--- src/rtl/stream_rr_arbiter_pkg.sv ---
// stream_rr_arbiter_pkg: shared stream-utility types
package stream_rr_arbiter_pkg;
  typedef enum logic {IDLE, LOCKED} arb_state_e;
endpackage

--- src/rtl/skid_buffer.sv ---
// skid_buffer: two-entry registered stream stage, full throughput with registered in_ready
module skid_buffer #(
  parameter int WIDTH = 8
) (
  input  logic             clk,
  input  logic             reset,
  input  logic [WIDTH-1:0] in_data,
  input  logic             in_valid,
  output logic             in_ready,
  output logic [WIDTH-1:0] out_data,
  output logic             out_valid,
  input  logic             out_ready
);
  logic             skid_full;
  logic [WIDTH-1:0] skid_data;
  assign in_ready = ~skid_full;
  always_ff @(posedge clk) begin
    if (reset) begin
      out_valid <= 1'b0;
      skid_full <= 1'b0;
    end else if (!out_valid || out_ready) begin
      if (skid_full) begin
        out_data  <= skid_data;
        out_valid <= 1'b1;
        skid_full <= 1'b0;
      end else begin
        out_valid <= in_valid;
        if (in_valid) out_data <= in_data;
      end
    end else if (in_valid && in_ready) begin
      skid_data <= in_data;
      skid_full <= 1'b1;
    end
  end
endmodule

--- src/rtl/stream_rr_arbiter.sv ---
// stream_rr_arbiter: packet-locked round-robin merge of NUM_INPUTS streams into one skid-buffered output
module stream_rr_arbiter
  import stream_rr_arbiter_pkg::*;
#(
  parameter int DATA_WIDTH = 8,
  parameter int NUM_INPUTS = 4
) (
  input  logic                             clk,
  input  logic                             reset,
  input  logic [NUM_INPUTS*DATA_WIDTH-1:0] in_data,
  input  logic [NUM_INPUTS-1:0]            in_valid,
  input  logic [NUM_INPUTS-1:0]            in_last,
  output logic [NUM_INPUTS-1:0]            in_ready,
  output logic [DATA_WIDTH-1:0]            out_data,
  output logic                             out_last,
  output logic [$clog2(NUM_INPUTS)-1:0]    out_src,
  output logic                             out_valid,
  input  logic                             out_ready
);
  localparam int SW = $clog2(NUM_INPUTS);
  localparam int BW = DATA_WIDTH + 1 + SW;
  arb_state_e              state, state_d;
  logic [SW-1:0]           grant, grant_d, last_grant, last_grant_d, start, pick;
  logic [2*NUM_INPUTS-1:0] rot;
  logic [SW:0]             off, sum;
  logic                    locked, accept, sb_in_ready, sb_out_valid;
  logic [BW-1:0]           sb_out;
  // rotate so bit 0 is the requester just after the last grant, then take the lowest set bit
  always_comb begin
    start = (last_grant == SW'(NUM_INPUTS - 1)) ? '0 : last_grant + 1'b1;
    rot   = {in_valid, in_valid} >> start;
    off   = '0;
    for (int i = NUM_INPUTS - 1; i >= 0; i--) if (rot[i]) off = (SW+1)'(i);
    sum  = {1'b0, start} + off;
    pick = (sum >= (SW+1)'(NUM_INPUTS)) ? SW'(sum - (SW+1)'(NUM_INPUTS)) : sum[SW-1:0];
  end
  assign locked = (state == LOCKED) && !reset;
  assign accept = locked && in_valid[grant] && sb_in_ready;
  assign in_ready = (locked && sb_in_ready) ? NUM_INPUTS'(1) << grant : '0;
  always_comb begin
    state_d      = state;
    grant_d      = grant;
    last_grant_d = last_grant;
    if (state == IDLE) begin
      if (|in_valid) begin
        state_d = LOCKED;
        grant_d = pick;
      end
    end else if (accept && in_last[grant]) begin
      state_d      = IDLE;
      last_grant_d = grant;
    end
  end
  always_ff @(posedge clk) begin
    if (reset) begin
      state      <= IDLE;
      grant      <= '0;
      last_grant <= SW'(NUM_INPUTS - 1);
    end else begin
      state      <= state_d;
      grant      <= grant_d;
      last_grant <= last_grant_d;
    end
  end
  skid_buffer #(.WIDTH(BW)) u_skid (
    .clk      (clk),
    .reset    (reset),
    .in_data  ({grant, in_last[grant], in_data[grant*DATA_WIDTH +: DATA_WIDTH]}),
    .in_valid (locked && in_valid[grant]),
    .in_ready (sb_in_ready),
    .out_data (sb_out),
    .out_valid(sb_out_valid),
    .out_ready(out_ready)
  );
  assign out_valid = sb_out_valid && !reset;
  assign {out_src, out_last, out_data} = sb_out;
endmodule

--- config.mk ---
export PLATFORM = ihp-sg13g2
export DESIGN_NAME = stream_rr_arbiter
export DESIGN_NICKNAME = d
export VERILOG_FILES = /design/src/rtl/stream_rr_arbiter_pkg.sv /design/src/rtl/skid_buffer.sv /design/src/rtl/stream_rr_arbiter.sv
export SDC_FILE = /design/constraint.sdc
export NUM_CORES = 1
export LEC_CHECK = 0
export ABC_CLOCK_PERIOD_IN_PS = 3200
export BUFFER_PORTS_ARGS = -buffer_cell sg13g2_buf_4
export CORE_AREA = 18 18 106 109
export CTS_CLUSTER_DIAMETER = 60
export DETAILED_ROUTE_END_ITERATION = 16
export DIE_AREA = 0 0 124 127
export SYNTH_ARGS = -nofsm -noshare
export SYNTH_HDL_FRONTEND = slang
export SYNTH_SLANG_ARGS = --single-unit
export TNS_END_PERCENT = 30
--- constraint.sdc ---
create_clock -name clk -period 3.2 [get_ports clk]
set_input_delay 0.16 -clock clk [delete_from_list [all_inputs] [get_ports clk]]
set_output_delay 0.16 -clock clk [all_outputs]
set_load 0.02 [all_outputs]
--- ihp-sg13g2_excerpts/config.mk ---
# From ihp-sg13g2/config.mk (excerpt)
# The design's config.mk overrides what is set with ?=.
export DONT_USE_CELLS += \
sg13g2_lgcp_1 \
sg13g2_sighold \
sg13g2_slgcp_1 \
sg13g2_dfrbp_2
export MIN_ROUTING_LAYER    ?= Metal2
export MAX_ROUTING_LAYER    ?= Metal5
--- ihp-sg13g2_excerpts/tech.lef ---
# From ihp-sg13g2/lef/sg13g2_tech.lef (excerpt)
LAYER Metal2
  TYPE ROUTING ;
  DIRECTION VERTICAL ;
  PITCH 0.48 ;
  WIDTH 0.20 ;
END Metal2
LAYER Metal3
  TYPE ROUTING ;
  DIRECTION HORIZONTAL ;
  PITCH 0.42 ;
  WIDTH 0.20 ;
END Metal3
LAYER Metal4
  TYPE ROUTING ;
  DIRECTION VERTICAL ;
  PITCH 0.48 ;
  WIDTH 0.20 ;
END Metal4
LAYER Metal5
  TYPE ROUTING ;
  DIRECTION HORIZONTAL ;
  PITCH 0.42 ;
  WIDTH 0.20 ;
END Metal5
# From ihp-sg13g2/lef/sg13g2_stdcell.lef (excerpt)
SITE CoreSite
  CLASS CORE ;
  SIZE 0.48 BY 3.78 ;
END CoreSite
--- ihp-sg13g2_excerpts/setRC.tcl ---
# From ihp-sg13g2/setRC.tcl (excerpt)
# Resistance in kohm and capacitance in pF, per um of wire. Final timing uses extracted values instead.
set_layer_rc -layer Metal2 -resistance 2.53519E-03 -capacitance 1.69121E-04
set_layer_rc -layer Metal3 -resistance 1.54329E-03 -capacitance 1.82832E-04
set_layer_rc -layer Metal4 -resistance 6.31424E-04 -capacitance 1.66454E-04
set_layer_rc -layer Metal5 -resistance 6.84051E-04 -capacitance 8.57431E-05
set_wire_rc -signal -resistance 2.07259E-03 -capacitance 1.73072E-04
set_wire_rc -clock -resistance 2.48603E-03 -capacitance 1.44812E-04
--- ihp-sg13g2_excerpts/cells.lib ---
/* Excerpt of the cell library that the flow read, with its values unchanged. It holds, for a
   selection of cell families, the type with the most instances after synthesis of run 1. It also
   covers part of the worst setup path after layout of run 1. Delay tables are given for some arcs
   of that path, cut to the rows and columns near its slews and loads. Other cells, attributes and
   tables are omitted. */
/* ihp-sg13g2/lib/sg13g2_stdcell_typ_1p20V_25C.lib */
library (sg13g2_stdcell_typ_1p20V_25C) {
  delay_model : table_lookup;
  capacitive_load_unit (1,pf);
  leakage_power_unit : "1pW";
  time_unit : "1ns";
  voltage_unit : "1V";
  nom_temperature : 25;
  nom_voltage : 1.2;
  operating_conditions (sg13g2_stdcell_typ_1p20V_25C) {
    process : 1;
    temperature : 25;
    voltage : 1.2;
  }
  lu_table_template (TIMING_DELAY_7x7ds1) {
    variable_1 : input_net_transition;
    variable_2 : total_output_net_capacitance;
  }
  cell (sg13g2_buf_1) {
    area : 7.2576;
    pin (X) {
      direction : "output";
      function : "A";
      max_capacitance : 0.3;
      timing () {
        related_pin : "A";
        timing_sense : positive_unate;
        timing_type : combinational;
        cell_rise (TIMING_DELAY_7x7ds1) {
          index_1 ("0.0966, 0.174, 0.3294");
          index_2 ("0.039, 0.0648");
          values ( \
            "0.192875, 0.26469", \
            "0.214343, 0.286279", \
            "0.246186, 0.317797" \
          );
        }
      }
    }
    pin (A) {
      direction : "input";
      capacitance : 0.00226339;
      rise_capacitance : 0.00229273;
      fall_capacitance : 0.00223405;
    }
  }
  cell (sg13g2_buf_4) {
    area : 14.5152;
    pin (X) {
      direction : "output";
      function : "A";
      max_capacitance : 1.2;
      timing () {
        related_pin : "A";
        timing_sense : positive_unate;
        timing_type : combinational;
        cell_rise (TIMING_DELAY_7x7ds1) {
          index_1 ("0.0186, 0.0966");
          index_2 ("0.001, 0.0936, 0.156");
          values ( \
            "0.0708627, 0.146472, 0.190494", \
            "0.112562, 0.189354, 0.233147" \
          );
        }
      }
    }
    pin (A) {
      direction : "input";
      capacitance : 0.00370215;
      rise_capacitance : 0.0038592;
      fall_capacitance : 0.00354511;
    }
  }
  cell (sg13g2_dfrbpq_1) {
    area : 48.9888;
    cell_leakage_power : 510.516;
    pin (Q) {
      direction : "output";
      function : "IQ";
      max_capacitance : 0.3;
      timing () {
        related_pin : "CLK";
        timing_sense : non_unate;
        timing_type : rising_edge;
        cell_rise (TIMING_DELAY_7x7ds1) {
          index_1 ("0.0186, 0.0966");
          index_2 ("0.0648, 0.108");
          values ( \
            "0.336742, 0.456284", \
            "0.374646, 0.494267" \
          );
        }
      }
    }
    pin (CLK) {
      direction : "input";
      capacitance : 0.00276968;
      rise_capacitance : 0.00296935;
      fall_capacitance : 0.00253673;
    }
    pin (D) {
      direction : "input";
      capacitance : 0.00141962;
      rise_capacitance : 0.00140953;
      fall_capacitance : 0.00142972;
    }
    pin (RESET_B) {
      direction : "input";
      capacitance : 0.00508666;
      rise_capacitance : 0.00509659;
      fall_capacitance : 0.00507838;
    }
    ff (IQ,IQN) {
      clear : "RESET_B'";
      clocked_on : "CLK";
      next_state : "D";
    }
  }
  cell (sg13g2_mux2_1) {
    area : 18.144;
    cell_leakage_power : 246.339;
    pin (X) {
      direction : "output";
      function : "(!S*A0)+(S*A1)";
      max_capacitance : 0.3;
    }
    pin (A0) {
      direction : "input";
      capacitance : 0.00278055;
      rise_capacitance : 0.00282301;
      fall_capacitance : 0.00273808;
    }
    pin (A1) {
      direction : "input";
      capacitance : 0.00288461;
      rise_capacitance : 0.0029269;
      fall_capacitance : 0.00284232;
    }
    pin (S) {
      direction : "input";
      capacitance : 0.00505031;
      rise_capacitance : 0.00509659;
      fall_capacitance : 0.00500403;
    }
  }
  cell (sg13g2_nand2_1) {
    area : 7.2576;
    pin (Y) {
      direction : "output";
      function : "!(A*B)";
      max_capacitance : 0.3;
      timing () {
        related_pin : "B";
        timing_sense : negative_unate;
        timing_type : combinational;
        cell_fall (TIMING_DELAY_7x7ds1) {
          index_1 ("0.0186, 0.0966, 0.174");
          index_2 ("0.001, 0.0234");
          values ( \
            "0.0350609, 0.128175", \
            "0.0596944, 0.16506", \
            "0.0739712, 0.196359" \
          );
        }
      }
    }
    pin (A) {
      direction : "input";
      capacitance : 0.00288593;
      rise_capacitance : 0.00292764;
      fall_capacitance : 0.00284422;
    }
    pin (B) {
      direction : "input";
      capacitance : 0.00297812;
      rise_capacitance : 0.00309603;
      fall_capacitance : 0.0028602;
    }
  }
  cell (sg13g2_nor2_1) {
    area : 7.2576;
    cell_leakage_power : 82.9235;
    pin (Y) {
      direction : "output";
      function : "!(A+B)";
      max_capacitance : 0.3;
      timing () {
        related_pin : "B";
        timing_sense : negative_unate;
        timing_type : combinational;
        cell_rise (TIMING_DELAY_7x7ds1) {
          index_1 ("0.0966, 0.174");
          index_2 ("0.001, 0.0234");
          values ( \
            "0.0583183, 0.203188", \
            "0.0706742, 0.236449" \
          );
        }
      }
    }
    pin (A) {
      direction : "input";
      capacitance : 0.00304068;
      rise_capacitance : 0.00301218;
      fall_capacitance : 0.00306918;
    }
    pin (B) {
      direction : "input";
      capacitance : 0.00291906;
      rise_capacitance : 0.00299277;
      fall_capacitance : 0.00284534;
    }
  }
  cell (sg13g2_nor2b_1) {
    area : 9.072;
    pin (Y) {
      direction : "output";
      function : "!(A+!B_N)";
      max_capacitance : 0.3;
      timing () {
        related_pin : "B_N";
        timing_sense : positive_unate;
        timing_type : combinational;
        cell_rise (TIMING_DELAY_7x7ds1) {
          index_1 ("0.0966, 0.174, 0.3294");
          index_2 ("0.001, 0.0234, 0.039");
          values ( \
            "0.105429, 0.236985, 0.327056", \
            "0.126989, 0.258726, 0.348764", \
            "0.15766, 0.290193, 0.380441" \
          );
        }
      }
    }
    pin (A) {
      direction : "input";
      capacitance : 0.00292348;
      rise_capacitance : 0.00299738;
      fall_capacitance : 0.00284958;
    }
    pin (B_N) {
      direction : "input";
      capacitance : 0.00226593;
      rise_capacitance : 0.00229613;
      fall_capacitance : 0.00223574;
    }
  }
}
**Word level (Yosys, flattened, before mapping)**

Index checks and enable logic that the tools add are counted.

- Output and inout bits: 16
- Input bits: 43
- Bits in registers: 29

- Bitwise operators: 4
- Reduce and logical (&&, ||, !) cells: 16
- Add/subtract/negate cells: 3
- Magnitude comparators: 2
- Mux-type cells: 17
- Equal/unequal tests: 1
- Shift operators: 3

Operators with widths:

| operator | count |
|---|---|
| $shiftx 32x6->8 | 1 |
| $mux 11 | 2 |
| $mux 2 | 4 |
| $shr 8x2->4 | 1 |
| $logic_and 1x1->1 | 6 |
| $mux 1 | 6 |
| $mux 3 | 2 |
| $reduce_and 3->1 | 2 |
| $bmux 1 s2 | 2 |
| $mux 4 | 1 |
| $not 1->1 | 4 |
| $reduce_and 2->1 | 2 |
| $reduce_or 4->1 | 1 |
| $shl 1x2->4 const A | 1 |
| $add 2x3->3 | 1 |
| $ge 3x3->1 const B | 1 |
| $lt 2x3->1 const B | 1 |
| $add 2x1->2 const B | 1 |
| $eq 2x2->1 const B | 1 |
| $logic_not 1->1 | 2 |
| $reduce_bool 2->1 | 1 |
| $reduce_or 2->1 | 1 |
| $sub 2x1->2 const B | 1 |
| $logic_or 1x1->1 | 1 |

**Depth between registers and ports, before layout**

Gate-level depths: netlist of run 1.

- Word-level depth: 10
- Depth in mapped cells: 6
- Gate-level depth less buffers: 4

**Modules after synthesis**

A second synthesis of run 1 with hierarchy kept.

- Cells, all modules: 136
- Area total of the unflattened synthesis: 3011.9 µm²

Modules (own cells, without submodules):

| module | area an instance (µm²) | cells each | times used |
|---|---|---|---|
| skid_buffer | 1926.9 | 70 | 1 |
| stream_rr_arbiter | 1085.0 | 66 | 1 |

**Least setup slack after synthesis of run 1**

No wires, ideal clock.

- Kind: flip-flop to flip-flop
- Start point: register grant[0]
- End point: register u_skid.out_data[0]
- Setup slack: 2.094 ns
- Stages on the path, launching flop included: 7
- Required time: 3.078 ns
- Data arrival time: 0.984 ns
- Setup time: 0.122 ns
- Clock period less this slack: 1.106 ns
- Path through: dfrbpq_1 -> buf_8 -> mux4_1 -> a21oi_1 -> nor3_2 -> buf_4 -> mux2_1

- Longest elaborated chain between the ends: 5
- Elaborated cells on any way between the ends: 8

RTL lines:

| element | line | text |
|---|---|---|
| start, declared | stream_rr_arbiter.sv:23 | `logic [SW-1:0] grant, grant_d, last_grant, last_grant_d, start, pick;` |
| start signal, assigned | stream_rr_arbiter.sv:61 | `grant <= grant_d;` |
| parallel branches: the longest is 5 deep, another holds $shiftx 32x6->8 | - |  |
| end signal, assigned | skid_buffer.sv:23 | `out_data <= skid_data;` |
| end signal, assigned | skid_buffer.sv:28 | `if (in_valid) out_data <= in_data;` |
| end, declared | skid_buffer.sv:10 | `output logic [WIDTH-1:0] out_data,` |

Several ways; the timed one is not identified. The select of a mux whose other input is x is not followed.
A chain may end at the register's enable or synchronous reset.

**Worst setup path after layout of run 1**

- Start point: register grant[0]
- End point: output port in_ready[1]

- Longest elaborated chain between the ends: 2

RTL lines:

| element | line | text |
|---|---|---|
| $shl 1x2->4 | stream_rr_arbiter.sv:39 | `assign in_ready = (locked && sb_in_ready) ? NUM_INPUTS'(1) << grant : '0;` |
| $mux 4 | stream_rr_arbiter.sv:39 |  |
| end, declared | stream_rr_arbiter.sv:13 | `output logic [NUM_INPUTS-1:0] in_ready,` |

Every way passes these cells.

**Cells and area after synthesis of run 1, for the excerpt's cell types**

Cells by type:

| library cell | count | area (µm²) |
|---|---|---|
| mux2_1 | 30 | 544.3 |
| dfrbpq_1 | 29 | 1420.7 |
| nor2_1 | 9 | 65.3 |
| nor2b_1 | 5 | 45.4 |
| nand2_1 | 5 | 36.3 |
| buf_4 | 4 | 58.1 |
| buf_1 | 2 | 14.5 |
| other types (17) | 50 | 780.2 |
| total | 134 | 2964.7 |

**Cell delays on the worst setup path of the routed design of run 1**

With extracted wires. A load is pins plus wire; the timer also models wire resistance, so a delay can differ from the table's value at that load.

- Kind: flip-flop to output port
- Launch clock arrival: 0.2155 ns

Arc by arc:

| library cell | timing arc | edge in and out | wire delay to the input (ns) | input transition (ns) | load capacitance (pF) | cell delay (ns) |
|---|---|---|---|---|---|---|
| dfrbpq_1 | CLK to Q | rise to rise | 0.0000 | 0.0389 | 0.0699 | 0.3604 |
| buf_1 | A to X | rise to rise | 0.0008 | 0.2862 | 0.0642 | 0.3065 |
| nor2b_1 | B_N to Y | rise to rise | 0.0009 | 0.2655 | 0.0089 | 0.1914 |
| nand2_1 | B to Y | rise to fall | 0.0001 | 0.0971 | 0.0092 | 0.0986 |
| nor2_1 | B to Y | fall to rise | 0.0000 | 0.0993 | 0.0065 | 0.0942 |
| buf_4 | A to X | rise to rise | 0.0001 | 0.0818 | 0.0246 | 0.1240 |

- Data arrival time: 1.3930 ns
- Required time: 3.0400 ns
- Setup slack: 1.6470 ns

==> results of run 1 <==
## where the power goes
part	internal (mW)	switching [mW]
clock	0.105	0.0899
sequential	0.640	0.0451
combinational	0.192	0.118
total	0.937	0.253
## routing by layer
| layer | track usage, % | routed length [um] |
|---|---|---|
| Metal5 | 0 | 0 |
| Metal4 | 0 | 116 |
| Metal3 | 8.72 | 2550 |
| Metal2 | 14.7 | 3500 |
## synth_stat cells, drive strengths merged
library cell  count
nor2b             5
nand2b            3
tiehi             1
buf               8
or2               1
a21oi             7
nor2              9
nand2             5
nor3              6
and3              2
mux2             30
o21ai             5
nand4             2
dfrbpq           29
inv               5
a221oi            1
xor2              1
a21o              3
nor4              1
mux4             10
## final cells by class
class | count | area (um2)
Tie cell | 29 | 210
Inverter | 5 | 27.2
Clock inverter | 3 | 16.3
Timing Repair Buffer | 65 | 893
Sequential cell | 29 | 1420
Multi-Input combinational cell | 91 | 1400
Fill cell | 427 | 3490
Clock buffer | 9 | 131
## cell usage in the layout (no fill, tap or decap), types with 2 or more instances in the layout
cell type  netlist  layout
a21o_1           3       3
a21oi_1          7       7
and3_1           2       2
buf_1            2       7
buf_4            4      67
dfrbpq_1        29      29
inv_1            5       8
mux2_1          30      30
mux4_1          10      10
nand2_1          5       5
nand2b_1         3       3
nand4_1          2       2
nor2_1           9       9
nor2b_1          5       5
nor3_1           5       5
o21ai_1          5       5
tiehi            1      29
## flip-flops by register name, indices dropped and copies added, names as in the netlist
name,count
grant,2
last_grant,2
state,1
u_skid.out_data,11
u_skid.out_valid,1
u_skid.skid_data,11
u_skid.skid_full,1
## cells by family after synthesis
kind of cell	Yosys count	share of synthesized area [%]
compound gates	16	5.45
xor+xnor	1	0.490
buf+inv	13	4.47
flops	29	47.9
mux	40	31.2
other cells	1	0.245
simple gates	34	10.2
## how the worst min path moves through the flow
stage,from,endpoint,cells after the start
3_5_place_dp,u_skid.skid_data[10],u_skid.skid_data[10],2
5_1_grt,out_ready,u_skid.skid_full,3
6_report,out_ready,u_skid.skid_full,3
2_1_floorplan,u_skid.skid_data[10],u_skid.skid_data[10],2
3_3_place_gp,u_skid.skid_data[10],u_skid.skid_data[10],2
4_1_cts,out_ready,u_skid.skid_full,3
## critical path: stages (launching register included)
cell and delay, ns:
dfrbpq_1 0.36, buf_1 0.31, nor2b_1 0.19, nand2_1 0.10, nor2_1 0.09, buf_4 0.12
==> impl_metrics.env, run 1 <==
export IMPL_ys_types=24
export IMPL_core_um2=7600
export IMPL_cts_path_max_buffers=2
export IMPL_crit_end="in_ready[1]"
export IMPL_slew_headroom_pct=82.8
export IMPL_syn_avg_cell_area_um2=22.1
export IMPL_std_cell_rows=23
export IMPL_cp_startpoint="grant[0]"
export IMPL_area_growth_pct=38.4
export IMPL_cap_violations=0
export IMPL_nets=273
export IMPL_status="finished, final reports clean"
export IMPL_period_minus_slack_ns=1.55
export IMPL_path_max_fanout=8
export IMPL_start_util_pct=39.0
export IMPL_finish_utilization_pct=54.0
export IMPL_cts_root_buf="buf_4"
export IMPL_holdCritPathClass="in2reg"
export IMPL_layout_drive_gt1_share_pct=29.4
export IMPL_clkSinkCount=29
export IMPL_htree_levels=3
export IMPL_r2r_end="u_skid.skid_data[5]"
export IMPL_wl_per_cell_um=26.7
export IMPL_numCtsBuffers=9
export IMPL_crit_arrival_ns=1.39
export IMPL_synth_area_um2=2960
export IMPL_final_antenna_net_count=0
export IMPL_final_area_um2=4100
export IMPL_worst_pin_slew_ns=0.431
export IMPL_reg2reg_depth=4
export IMPL_finalHoldViolCount=0
export IMPL_worstSetupPathType="reg2out"
export IMPL_cts_resized=0
export IMPL_gr_total_overflow=0
export IMPL_drc=0
export IMPL_insertion_delay_ns=0.22
export IMPL_die_y_um=127
export IMPL_rrSetupSlack_ns=1.66
export IMPL_setup_tns_ns=0
export IMPL_post_cts_setup_buffers=0
export IMPL_synth_warnings=1
export IMPL_io_buffers=58
export IMPL_crit_required_ns=3.04
export IMPL_setup_viol=0
export IMPL_grt_max_degree=9
export IMPL_grt_pass1_wl_um=9420
export IMPL_antenna_found_initial=0
export IMPL_fin_crit_sh_pct=48.5
export IMPL_dpl_cell_count=219
export IMPL_n_antenna_cell=0
export IMPL_first_iter_violations=93
export IMPL_pwr_density_cell_nw_per_um2=290
export IMPL_placed_area_um2=3960
export IMPL_die_area_um2=15700
export IMPL_routed_wl_um=6170
export IMPL_place_hpwl_um=5130
export IMPL_p_leak_nw=246
export IMPL_num_vias=1260
export IMPL_hold_ws_ns=0.158
export IMPL_cts_hold_buffers=0
export IMPL_rsz0062_at_grt="false"
export IMPL_pin_count=59
export IMPL_nWellTaps=0
export IMPL_tritoncts="built"
export IMPL_finalWorstSetupSlack_ns=1.65
export IMPL_globalplace_congestion=0.517
export IMPL_first_pass_iters=4
export IMPL_cp_start_kind="flop"
export IMPL_drv_fanout=0
export IMPL_power_total_mw=1.19
export IMPL_netlist_instances=134
export IMPL_worstReg2RegStart="grant[0]"
export IMPL_endpoint_kind="primary output"
export IMPL_clk_pin_slew_ns=0.04
export IMPL_place_ws_ns=1.67
export IMPL_final_cells=231
export IMPL_fmax_mhz=644
export IMPL_dieWidth_um=124
export IMPL_ir_worst_vdd_uv=1370
export IMPL_synth_largest_area_cell="dfrbpq_1"
export IMPL_ys_ff_latch=29
export IMPL_finClkSkew_ns=0.00569
export IMPL_maxSlewViolCount=0
export IMPL_synth_top_cell_area_share_pct=47.9
export IMPL_yosysSeqAreaShare_pct=47.9
export IMPL_grt_use_total_pct=5.65
export IMPL_yosys_top_cells_area="dfrbpq_1 (48%), mux2_1 (18%), mux4_1 (13%), nor2_1 (2.2%), a21oi_1 (2.1%)"
export IMPL_grt_pass1_vias=1405
export IMPL_via_per_inst=5.45
No activity file was read; power rests on OpenSTA's default activity.
==> inputs of run 2 (changes only) <==
--- a/config.mk
+++ b/config.mk
@@ -5,12 +5,13 @@
 export SDC_FILE = /design/constraint.sdc
 export NUM_CORES = 1
 export LEC_CHECK = 0
-export ABC_CLOCK_PERIOD_IN_PS = 3200
+export ABC_AREA = 1
+export ABC_CLOCK_PERIOD_IN_PS = 1500
 export BUFFER_PORTS_ARGS = -buffer_cell sg13g2_buf_4
-export CORE_AREA = 18 18 106 109
+export CORE_AREA = 18 18 111 114
 export CTS_CLUSTER_DIAMETER = 60
 export DETAILED_ROUTE_END_ITERATION = 16
-export DIE_AREA = 0 0 124 127
+export DIE_AREA = 0 0 129 132
 export SYNTH_ARGS = -nofsm -noshare
 export SYNTH_HDL_FRONTEND = slang
 export SYNTH_SLANG_ARGS = --single-unit
==> constraint.sdc (replaced) <==
create_clock -name clk -period 1.5 [get_ports clk]
set_input_delay 0.075 -clock clk [delete_from_list [all_inputs] [get_ports clk]]
set_output_delay 0.075 -clock clk [all_outputs]
set_load 0.02 [all_outputs]
==> run 2 against run 1 <==
  * Worst hold slack got worse by 0.067 ns
  * Register-to-register slack worse by 1.5 ns
  * Sequential power increased by 97%
  * Wire length increased by 14%
  * Clock skew decreased by 0.0017 ns
  * Global-route usage is 0.21 points higher
==> impl_metrics.env, run 2 <==
export IMPL_p_sw_mw=0.601
export IMPL_yosys_top_cells_area="dfrbpq_1 (43%), nand2_1 (22%), o21ai_1 (9.3%), a22oi_1 (3.9%), inv_1 (3.8%)"
export IMPL_hp_start="reset"
export IMPL_path_max_fanout=7
export IMPL_final_cells=361
export IMPL_first_iter_violations=90
export IMPL_slew_headroom_pct=88.0
export IMPL_cts_root_buf="buf_4"
export IMPL_synth_compound_area_share_pct=15.4
export IMPL_grt_pass1_wl_um=10800
export IMPL_hold_end="grant[1]"
export IMPL_gr_total_overflow=0
export IMPL_synthSimpleGateAreaFrac_pct=31.9
export IMPL_ir_worst_vdd_uv=4180
export IMPL_dieWidth_um=129
export IMPL_cp_start_kind="flop"
export IMPL_status="finished, final reports clean"
export IMPL_worstReg2RegStart="grant[1]"
export IMPL_numCtsBuffers=9
export IMPL_wl_metal3_um=3420
export IMPL_switching_share_pct=24.8
export IMPL_synth_comb_area_leader="simple AND/OR/NAND/NOR gates"
export IMPL_fin_crit_sh_pct=87.5
export IMPL_synth_warnings=1
export IMPL_p_seq_share_pct=56.0
export IMPL_worstSetupPathType="reg2reg"
export IMPL_crit_arrival_ns=1.40
export IMPL_hold_ws_ns=0.0910
export IMPL_fmax_mhz=762
export IMPL_final_common_cell="nand2_1"
export IMPL_period_minus_slack_ns=1.31
export IMPL_cp_startpoint="grant[1]"
export IMPL_antenna_found_initial=0
export IMPL_num_vias=1770
export IMPL_synth_most_common_cell="nand2_1"
export IMPL_r2r_end="u_skid.out_data[2]"
export IMPL_post_cts_setup_buffers=0
export IMPL_reg_top3="u_skid.out_data (11), u_skid.skid_data (11)"
export IMPL_netlist_instances=258
export IMPL_rrSetupSlack_ns=0.19
export IMPL_drc=0
export IMPL_reg2reg_depth=10
export IMPL_holdCritPathClass="in2reg"
export IMPL_grt_use_total_pct=5.86
export IMPL_place_hpwl_um=5800
export IMPL_wirelength_metal2_um=3560
export IMPL_crit_required_ns=1.59
export IMPL_nWellTaps=0
export IMPL_cap_violations=0
export IMPL_dpl_cell_count=349
export IMPL_pwr_share_comb_pct=27.1
export IMPL_ys_types=25
export IMPL_clk_pin_slew_ns=0.04
export IMPL_ys_ff_latch=29
export IMPL_area_growth_pct=35.7
export IMPL_setup_tns_ns=0
export IMPL_path_cells="inv_1 > nand2_1 > o21ai_1 > nor3_2 > nor2_2 > nor2_2 > nor2_2 > nand2_2 > buf_1 > o21ai_1"
export IMPL_grt_max_degree=9
export IMPL_layout_drive_gt1_share_pct=21.6
export IMPL_synth_ff_type="dfrbpq_1"
export IMPL_routed_wl_um=7000
export IMPL_p_leak_nw=288
export IMPL_n_antenna_cell=0
export IMPL_via_per_inst=4.90
export IMPL_final_antenna_net_count=0
export IMPL_cpMostUsedCell="nor2_2"
export IMPL_p_clk_share_pct=16.9
export IMPL_grt_pass1_vias=1796
export IMPL_finish_utilization_pct=51.4
export IMPL_start_util_pct=37.8
export IMPL_finalHoldViolCount=0
export IMPL_synth_largest_area_cell="dfrbpq_1"
export IMPL_clkSinkCount=29
export IMPL_wl_per_cell_um=19.4
export IMPL_core_um2=8750
export IMPL_cts_path_max_buffers=2
export IMPL_synth_area_um2=3310
export IMPL_max_stage_delay_ns=0.22
export IMPL_nets=403
export IMPL_cts_hold_buffers=0
export IMPL_drv_fanout=0
export IMPL_fillers=541
export IMPL_io_buffers=58
export IMPL_crit_slowest_cell="dfrbpq_1"
export IMPL_tritoncts="built"
export IMPL_syn_avg_cell_area_um2=12.8
export IMPL_muxShareOfSynthArea_pct=0.548
export IMPL_synthTopCellsByCount="nand2_1 (100), o21ai_1 (34), dfrbpq_1 (29)"
export IMPL_pwr_density_cell_nw_per_um2=538
export IMPL_endpoint_kind="flop"
export IMPL_cp_buffers_inverters=2
export IMPL_die_y_um=132
export IMPL_final_cell_mix="nand2_1 (100), buf_4 (67), o21ai_1 (34)"
export IMPL_yosysSeqAreaShare_pct=42.9
export IMPL_insertion_delay_ns=0.22
export IMPL_synth_top_cell_area_share_pct=42.9
export IMPL_setup_viol=0
export IMPL_holdPathStages=4
export IMPL_globalplace_congestion=0.567
export IMPL_htree_levels=3
export IMPL_wl_metal4_um=15
export IMPL_first_pass_iters=4
export IMPL_worst_pin_slew_ns=0.300
export IMPL_intPower_mw=1.82
export IMPL_die_area_um2=17000
export IMPL_cp_top_family="simple AND/OR/NAND/NOR gates"
export IMPL_std_cell_rows=25
export IMPL_rsz0062_at_grt="false"
export IMPL_finClkSkew_ns=0.00398
export IMPL_maxSlewViolCount=0
export IMPL_synth_xor_xnor_area_share_pct=0.876
export IMPL_pin_count=59
run 2: cell types whose count changed in the layout (fill, tap and decap cells not counted), sizes merged, moves of 5 or more:
cell,before,now
nor2,9,14
buf,74,83
o21ai,5,34
nand2,5,101
mux4,10,0
a22oi,0,12
nand3,0,10
inv,8,28
mux2,30,1
run 2: cells by family after synthesis:
kind of cell | Yosys count
AO/OA/AOI/OAI | 54
XOR/XNOR | 2
buffers and inverters | 36
flip-flops | 29
multiplexers | 1
other | 1
AND/OR/NAND/NOR | 135
run 2: layout make-up:
class / instances / area, um2 / area share, %
clock inverters: 3 / 16.3 / 0.363
multi-input cells: 192 / 1620 / 36.0
clock buffers: 9 / 131 / 2.91
inverters: 25 / 140 / 3.11
flip-flops and latches: 29 / 1420 / 31.6
tie cells: 29 / 210 / 4.68
repair buffers: 74 / 958 / 21.3
run 2: power by group through the flow:
stage / registers, mW / clock network [mW] / logic, mW
2_1_floorplan: 1.42 / 0 / 0.299
3_3_place_gp: 1.37 / 0 / 0.650
3_5_place_dp: 1.37 / 0 / 0.661
4_1_cts: 1.36 / 0.428 / 0.665
5_1_grt: 1.37 / 0.457 / 0.725
6_report: 1.35 / 0.409 / 0.655
run 2: worst max-delay path by stage:
stage | to | depth (start not counted)
after floorplan | u_skid.out_data[8] | 11
after global placement | u_skid.out_data[7] | 11
after detailed placement | u_skid.out_data[2] | 11
after CTS | u_skid.out_data[2] | 11
after global routing | u_skid.out_data[2] | 10
final | u_skid.out_data[2] | 10
run 2: what timing repair did:
item | in CTS | in global routing
setup endpoints to repair | 0 | 11
resized for setup | 0 | 1
endpoints found under the hold margin | 0 | 0
run 2: per-layer routing:
layer   vias to the layer above  global-route usage, %  share of wire [%]
Metal4                        0                      0               0.21
Metal3                        4                   10.5                 49
Metal1                     1029                      -                  -
Metal2                      737                   13.1                 51
Metal5                        -                      0                  0
run 2: per-stage QoR:
| step | power (mW) | area [um2] | worst slack, ns |
|---|---|---|---|
| after global routing | 2.56 | 4500 | 0.0136 |
| after global placement | 2.02 | 4350 | 0.247 |
| after CTS | 2.45 | 4490 | 0.130 |
| after detailed placement | 2.03 | 4350 | 0.156 |
| after floorplan | 1.71 | 3520 | 0.425 |
| final | 2.42 | 4500 | 0.187 |
run 2: tightest hold or removal path: cells and delay by family:
| kind | cells | cell delay [ns] |
|---|---|---|
| buf+inv | 2 | 0.11 |
| simple gates | 2 | 0.10 |
==> inputs of run 3 (changes only) <==
--- a/config.mk
+++ b/config.mk
@@ -5,13 +5,12 @@
 export SDC_FILE = /design/constraint.sdc
 export NUM_CORES = 1
 export LEC_CHECK = 0
-export ABC_AREA = 1
 export ABC_CLOCK_PERIOD_IN_PS = 1500
 export BUFFER_PORTS_ARGS = -buffer_cell sg13g2_buf_4
-export CORE_AREA = 18 18 111 114
+export CORE_AREA = 18 18 106 109
 export CTS_CLUSTER_DIAMETER = 60
 export DETAILED_ROUTE_END_ITERATION = 16
-export DIE_AREA = 0 0 129 132
+export DIE_AREA = 0 0 124 127
 export SYNTH_ARGS = -nofsm -noshare
 export SYNTH_HDL_FRONTEND = slang
 export SYNTH_SLANG_ARGS = --single-unit
==> run 3 against run 2 <==
  * Via count down 28%
  * Power grew 5.0%
  * Sequential power grew 8%
  * Register-to-register slack better by 0.11 ns
  * Combinational power is 2% higher
  * Critical endpoint is now in_ready[3]
  * Largest cell class is now sequential cells
==> impl_metrics.env, run 3 (synthesis results as in run 1) <==
export IMPL_status="finished, final reports clean"
export IMPL_grt_use_total_pct=5.70
export IMPL_fmax_mhz=817
export IMPL_gr_total_overflow=0
export IMPL_holdCritPathClass="in2reg"
export IMPL_period_minus_slack_ns=1.22
export IMPL_p_clk_share_pct=16.3
export IMPL_drc=0
export IMPL_crit_required_ns=1.42
export IMPL_n_antenna_cell=0
export IMPL_cap_violations=0
export IMPL_dpl_cell_count=223
export IMPL_p_sw_mw=0.536
export IMPL_numCtsBuffers=9
export IMPL_final_cell_mix="buf_4 (67), mux2_1 (30), dfrbpq_1 (29), tiehi (29), buf_1 (11)"
export IMPL_finalWorstSetupSlack_ns=0.276
export IMPL_clk_pin_slew_ns=0.04
export IMPL_cts_resized=0
export IMPL_die_area_um2=15700
export IMPL_wl_per_cell_um=26.4
export IMPL_die_y_um=127
export IMPL_pin_count=59
export IMPL_core_um2=7600
export IMPL_tritoncts="built"
export IMPL_finClkSkew_ns=0.00414
export IMPL_pwr_share_comb_pct=26.3
export IMPL_antenna_found_initial=0
export IMPL_cp_start_kind="flop"
export IMPL_switching_share_pct=21.1
export IMPL_std_cell_rows=23
export IMPL_place_hpwl_um=5160
export IMPL_p_leak_nw=248
export IMPL_place_ws_ns=0.294
export IMPL_nWellTaps=0
export IMPL_finalHoldViolCount=0
export IMPL_maxSlewViolCount=0
export IMPL_worst_pin_slew_ns=0.253
export IMPL_start_util_pct=39.0
export IMPL_final_antenna_net_count=0
export IMPL_reg_top3="u_skid.out_data (11), u_skid.skid_data (11)"
export IMPL_nets=277
export IMPL_first_iter_violations=109
export IMPL_routed_wl_um=6200
export IMPL_cts_hold_buffers=0
export IMPL_cts_root_buf="buf_4"
export IMPL_cts_path_max_buffers=2
export IMPL_num_vias=1268
export IMPL_globalplace_congestion=0.514
export IMPL_setup_viol=0
export IMPL_fin_crit_sh_pct=81.6
export IMPL_endpoint_kind="primary output"
export IMPL_io_buffers=58
export IMPL_p_seq_share_pct=57.4
export IMPL_post_cts_setup_buffers=0
export IMPL_clkSinkCount=29
export IMPL_final_common_cell="buf_4"
export IMPL_dieWidth_um=124
export IMPL_power_total_mw=2.54
export IMPL_insertion_delay_ns=0.22
export IMPL_setup_tns_ns=0
export IMPL_grt_max_degree=9
export IMPL_grt_pass1_vias=1411
export IMPL_layout_drive_gt1_share_pct=28.9
export IMPL_drv_fanout=0
export IMPL_intPower_mw=2.00
export IMPL_final_cells=235
export IMPL_rrSetupSlack_ns=0.30
export IMPL_reg2reg_depth=5
export IMPL_via_per_inst=5.40
export IMPL_htree_levels=3
export IMPL_grt_pass1_wl_um=9500
export IMPL_ir_worst_vdd_uv=3790
export IMPL_r2r_end="u_skid.out_data[1]"
export IMPL_first_pass_iters=4
export IMPL_area_growth_pct=39.4
export IMPL_path_max_fanout=8
export IMPL_cp_startpoint="grant[0]"
export IMPL_worstReg2RegStart="grant[0]"
export IMPL_rsz0062_at_grt="false"
export IMPL_crit_arrival_ns=1.15
export IMPL_crit_end="in_ready[3]"
export IMPL_slew_headroom_pct=89.9
export IMPL_worstSetupPathType="reg2out"
export IMPL_pwr_density_cell_nw_per_um2=614
run 3: cell count changes in the layout (fill, tap and decap cells not counted), moves of 3 or more:
cell / delta
nand2_1: -95
nor3_1: +3
nand3_1: -10
inv_1: -18
mux2_1: +29
nor2_2: -6
buf_1: -5
o21ai_1: -29
mux4_1: +10
nor2b_1: +3
a22oi_1: -12
a21o_1: +3
run 3: layout make-up:
type / count / area, um2
clock inverter: 3 / 16.3
inverter: 5 / 27.2
tie: 29 / 210
sequential: 29 / 1420
multi-input combinational: 91 / 1400
timing repair buffer: 69 / 922
clock buffer: 9 / 131
fill: 414 / 3460
run 3: power by group through the flow:
stage | clock [mW] | combinational, mW | sequential, mW
after floorplan | 0 | 0.325 | 1.52
after global placement | 0 | 0.665 | 1.46
after detailed placement | 0 | 0.674 | 1.47
after CTS | 0.428 | 0.677 | 1.46
after global routing | 0.460 | 0.717 | 1.48
final | 0.414 | 0.667 | 1.46
run 3: critical path: stages (launching register included):
cell and delay (ns):
dfrbpq_1 0.21, buf_1 0.23, nor2b_1 0.18, nand2_1 0.09
nor2_1 0.09, buf_4 0.12
run 3: per-layer routing:
layer	wire, um	vias up	track usage, %	share of wire (%)
Metal2	3540	556	15.1	57
Metal3	2600	12	8.52	42
Metal5	0	-	0	0
Metal4	60	0	0.152	0.97
Metal1	-	700	-	-
run 3: worst min path at each step:
| stage | start | to | slack (ns) | depth (start not counted) |
|---|---|---|---|---|
| floorplan | out_ready | u_skid.skid_full | 0.21 | 2 |
| global placement | u_skid.skid_data[10] | u_skid.skid_data[10] | 0.28 | 2 |
| detailed placement | u_skid.skid_data[10] | u_skid.skid_data[10] | 0.28 | 2 |
| CTS | out_ready | u_skid.skid_full | 0.07 | 3 |
| global route | out_ready | u_skid.skid_full | 0.07 | 3 |
| finish | out_ready | u_skid.skid_full | 0.08 | 3 |
run 3: metrics by stage:
stage / util, % / area (um2) / hold slack [ns]
floorplan: - / 3170 / 0.207
global placement: 52.5 / 3980 / 0.278
detailed placement: 52.5 / 3980 / 0.280
CTS: 54.4 / 4130 / 0.0690
global route: 54.4 / 4130 / 0.0657
finish: 54.4 / 4130 / 0.0784
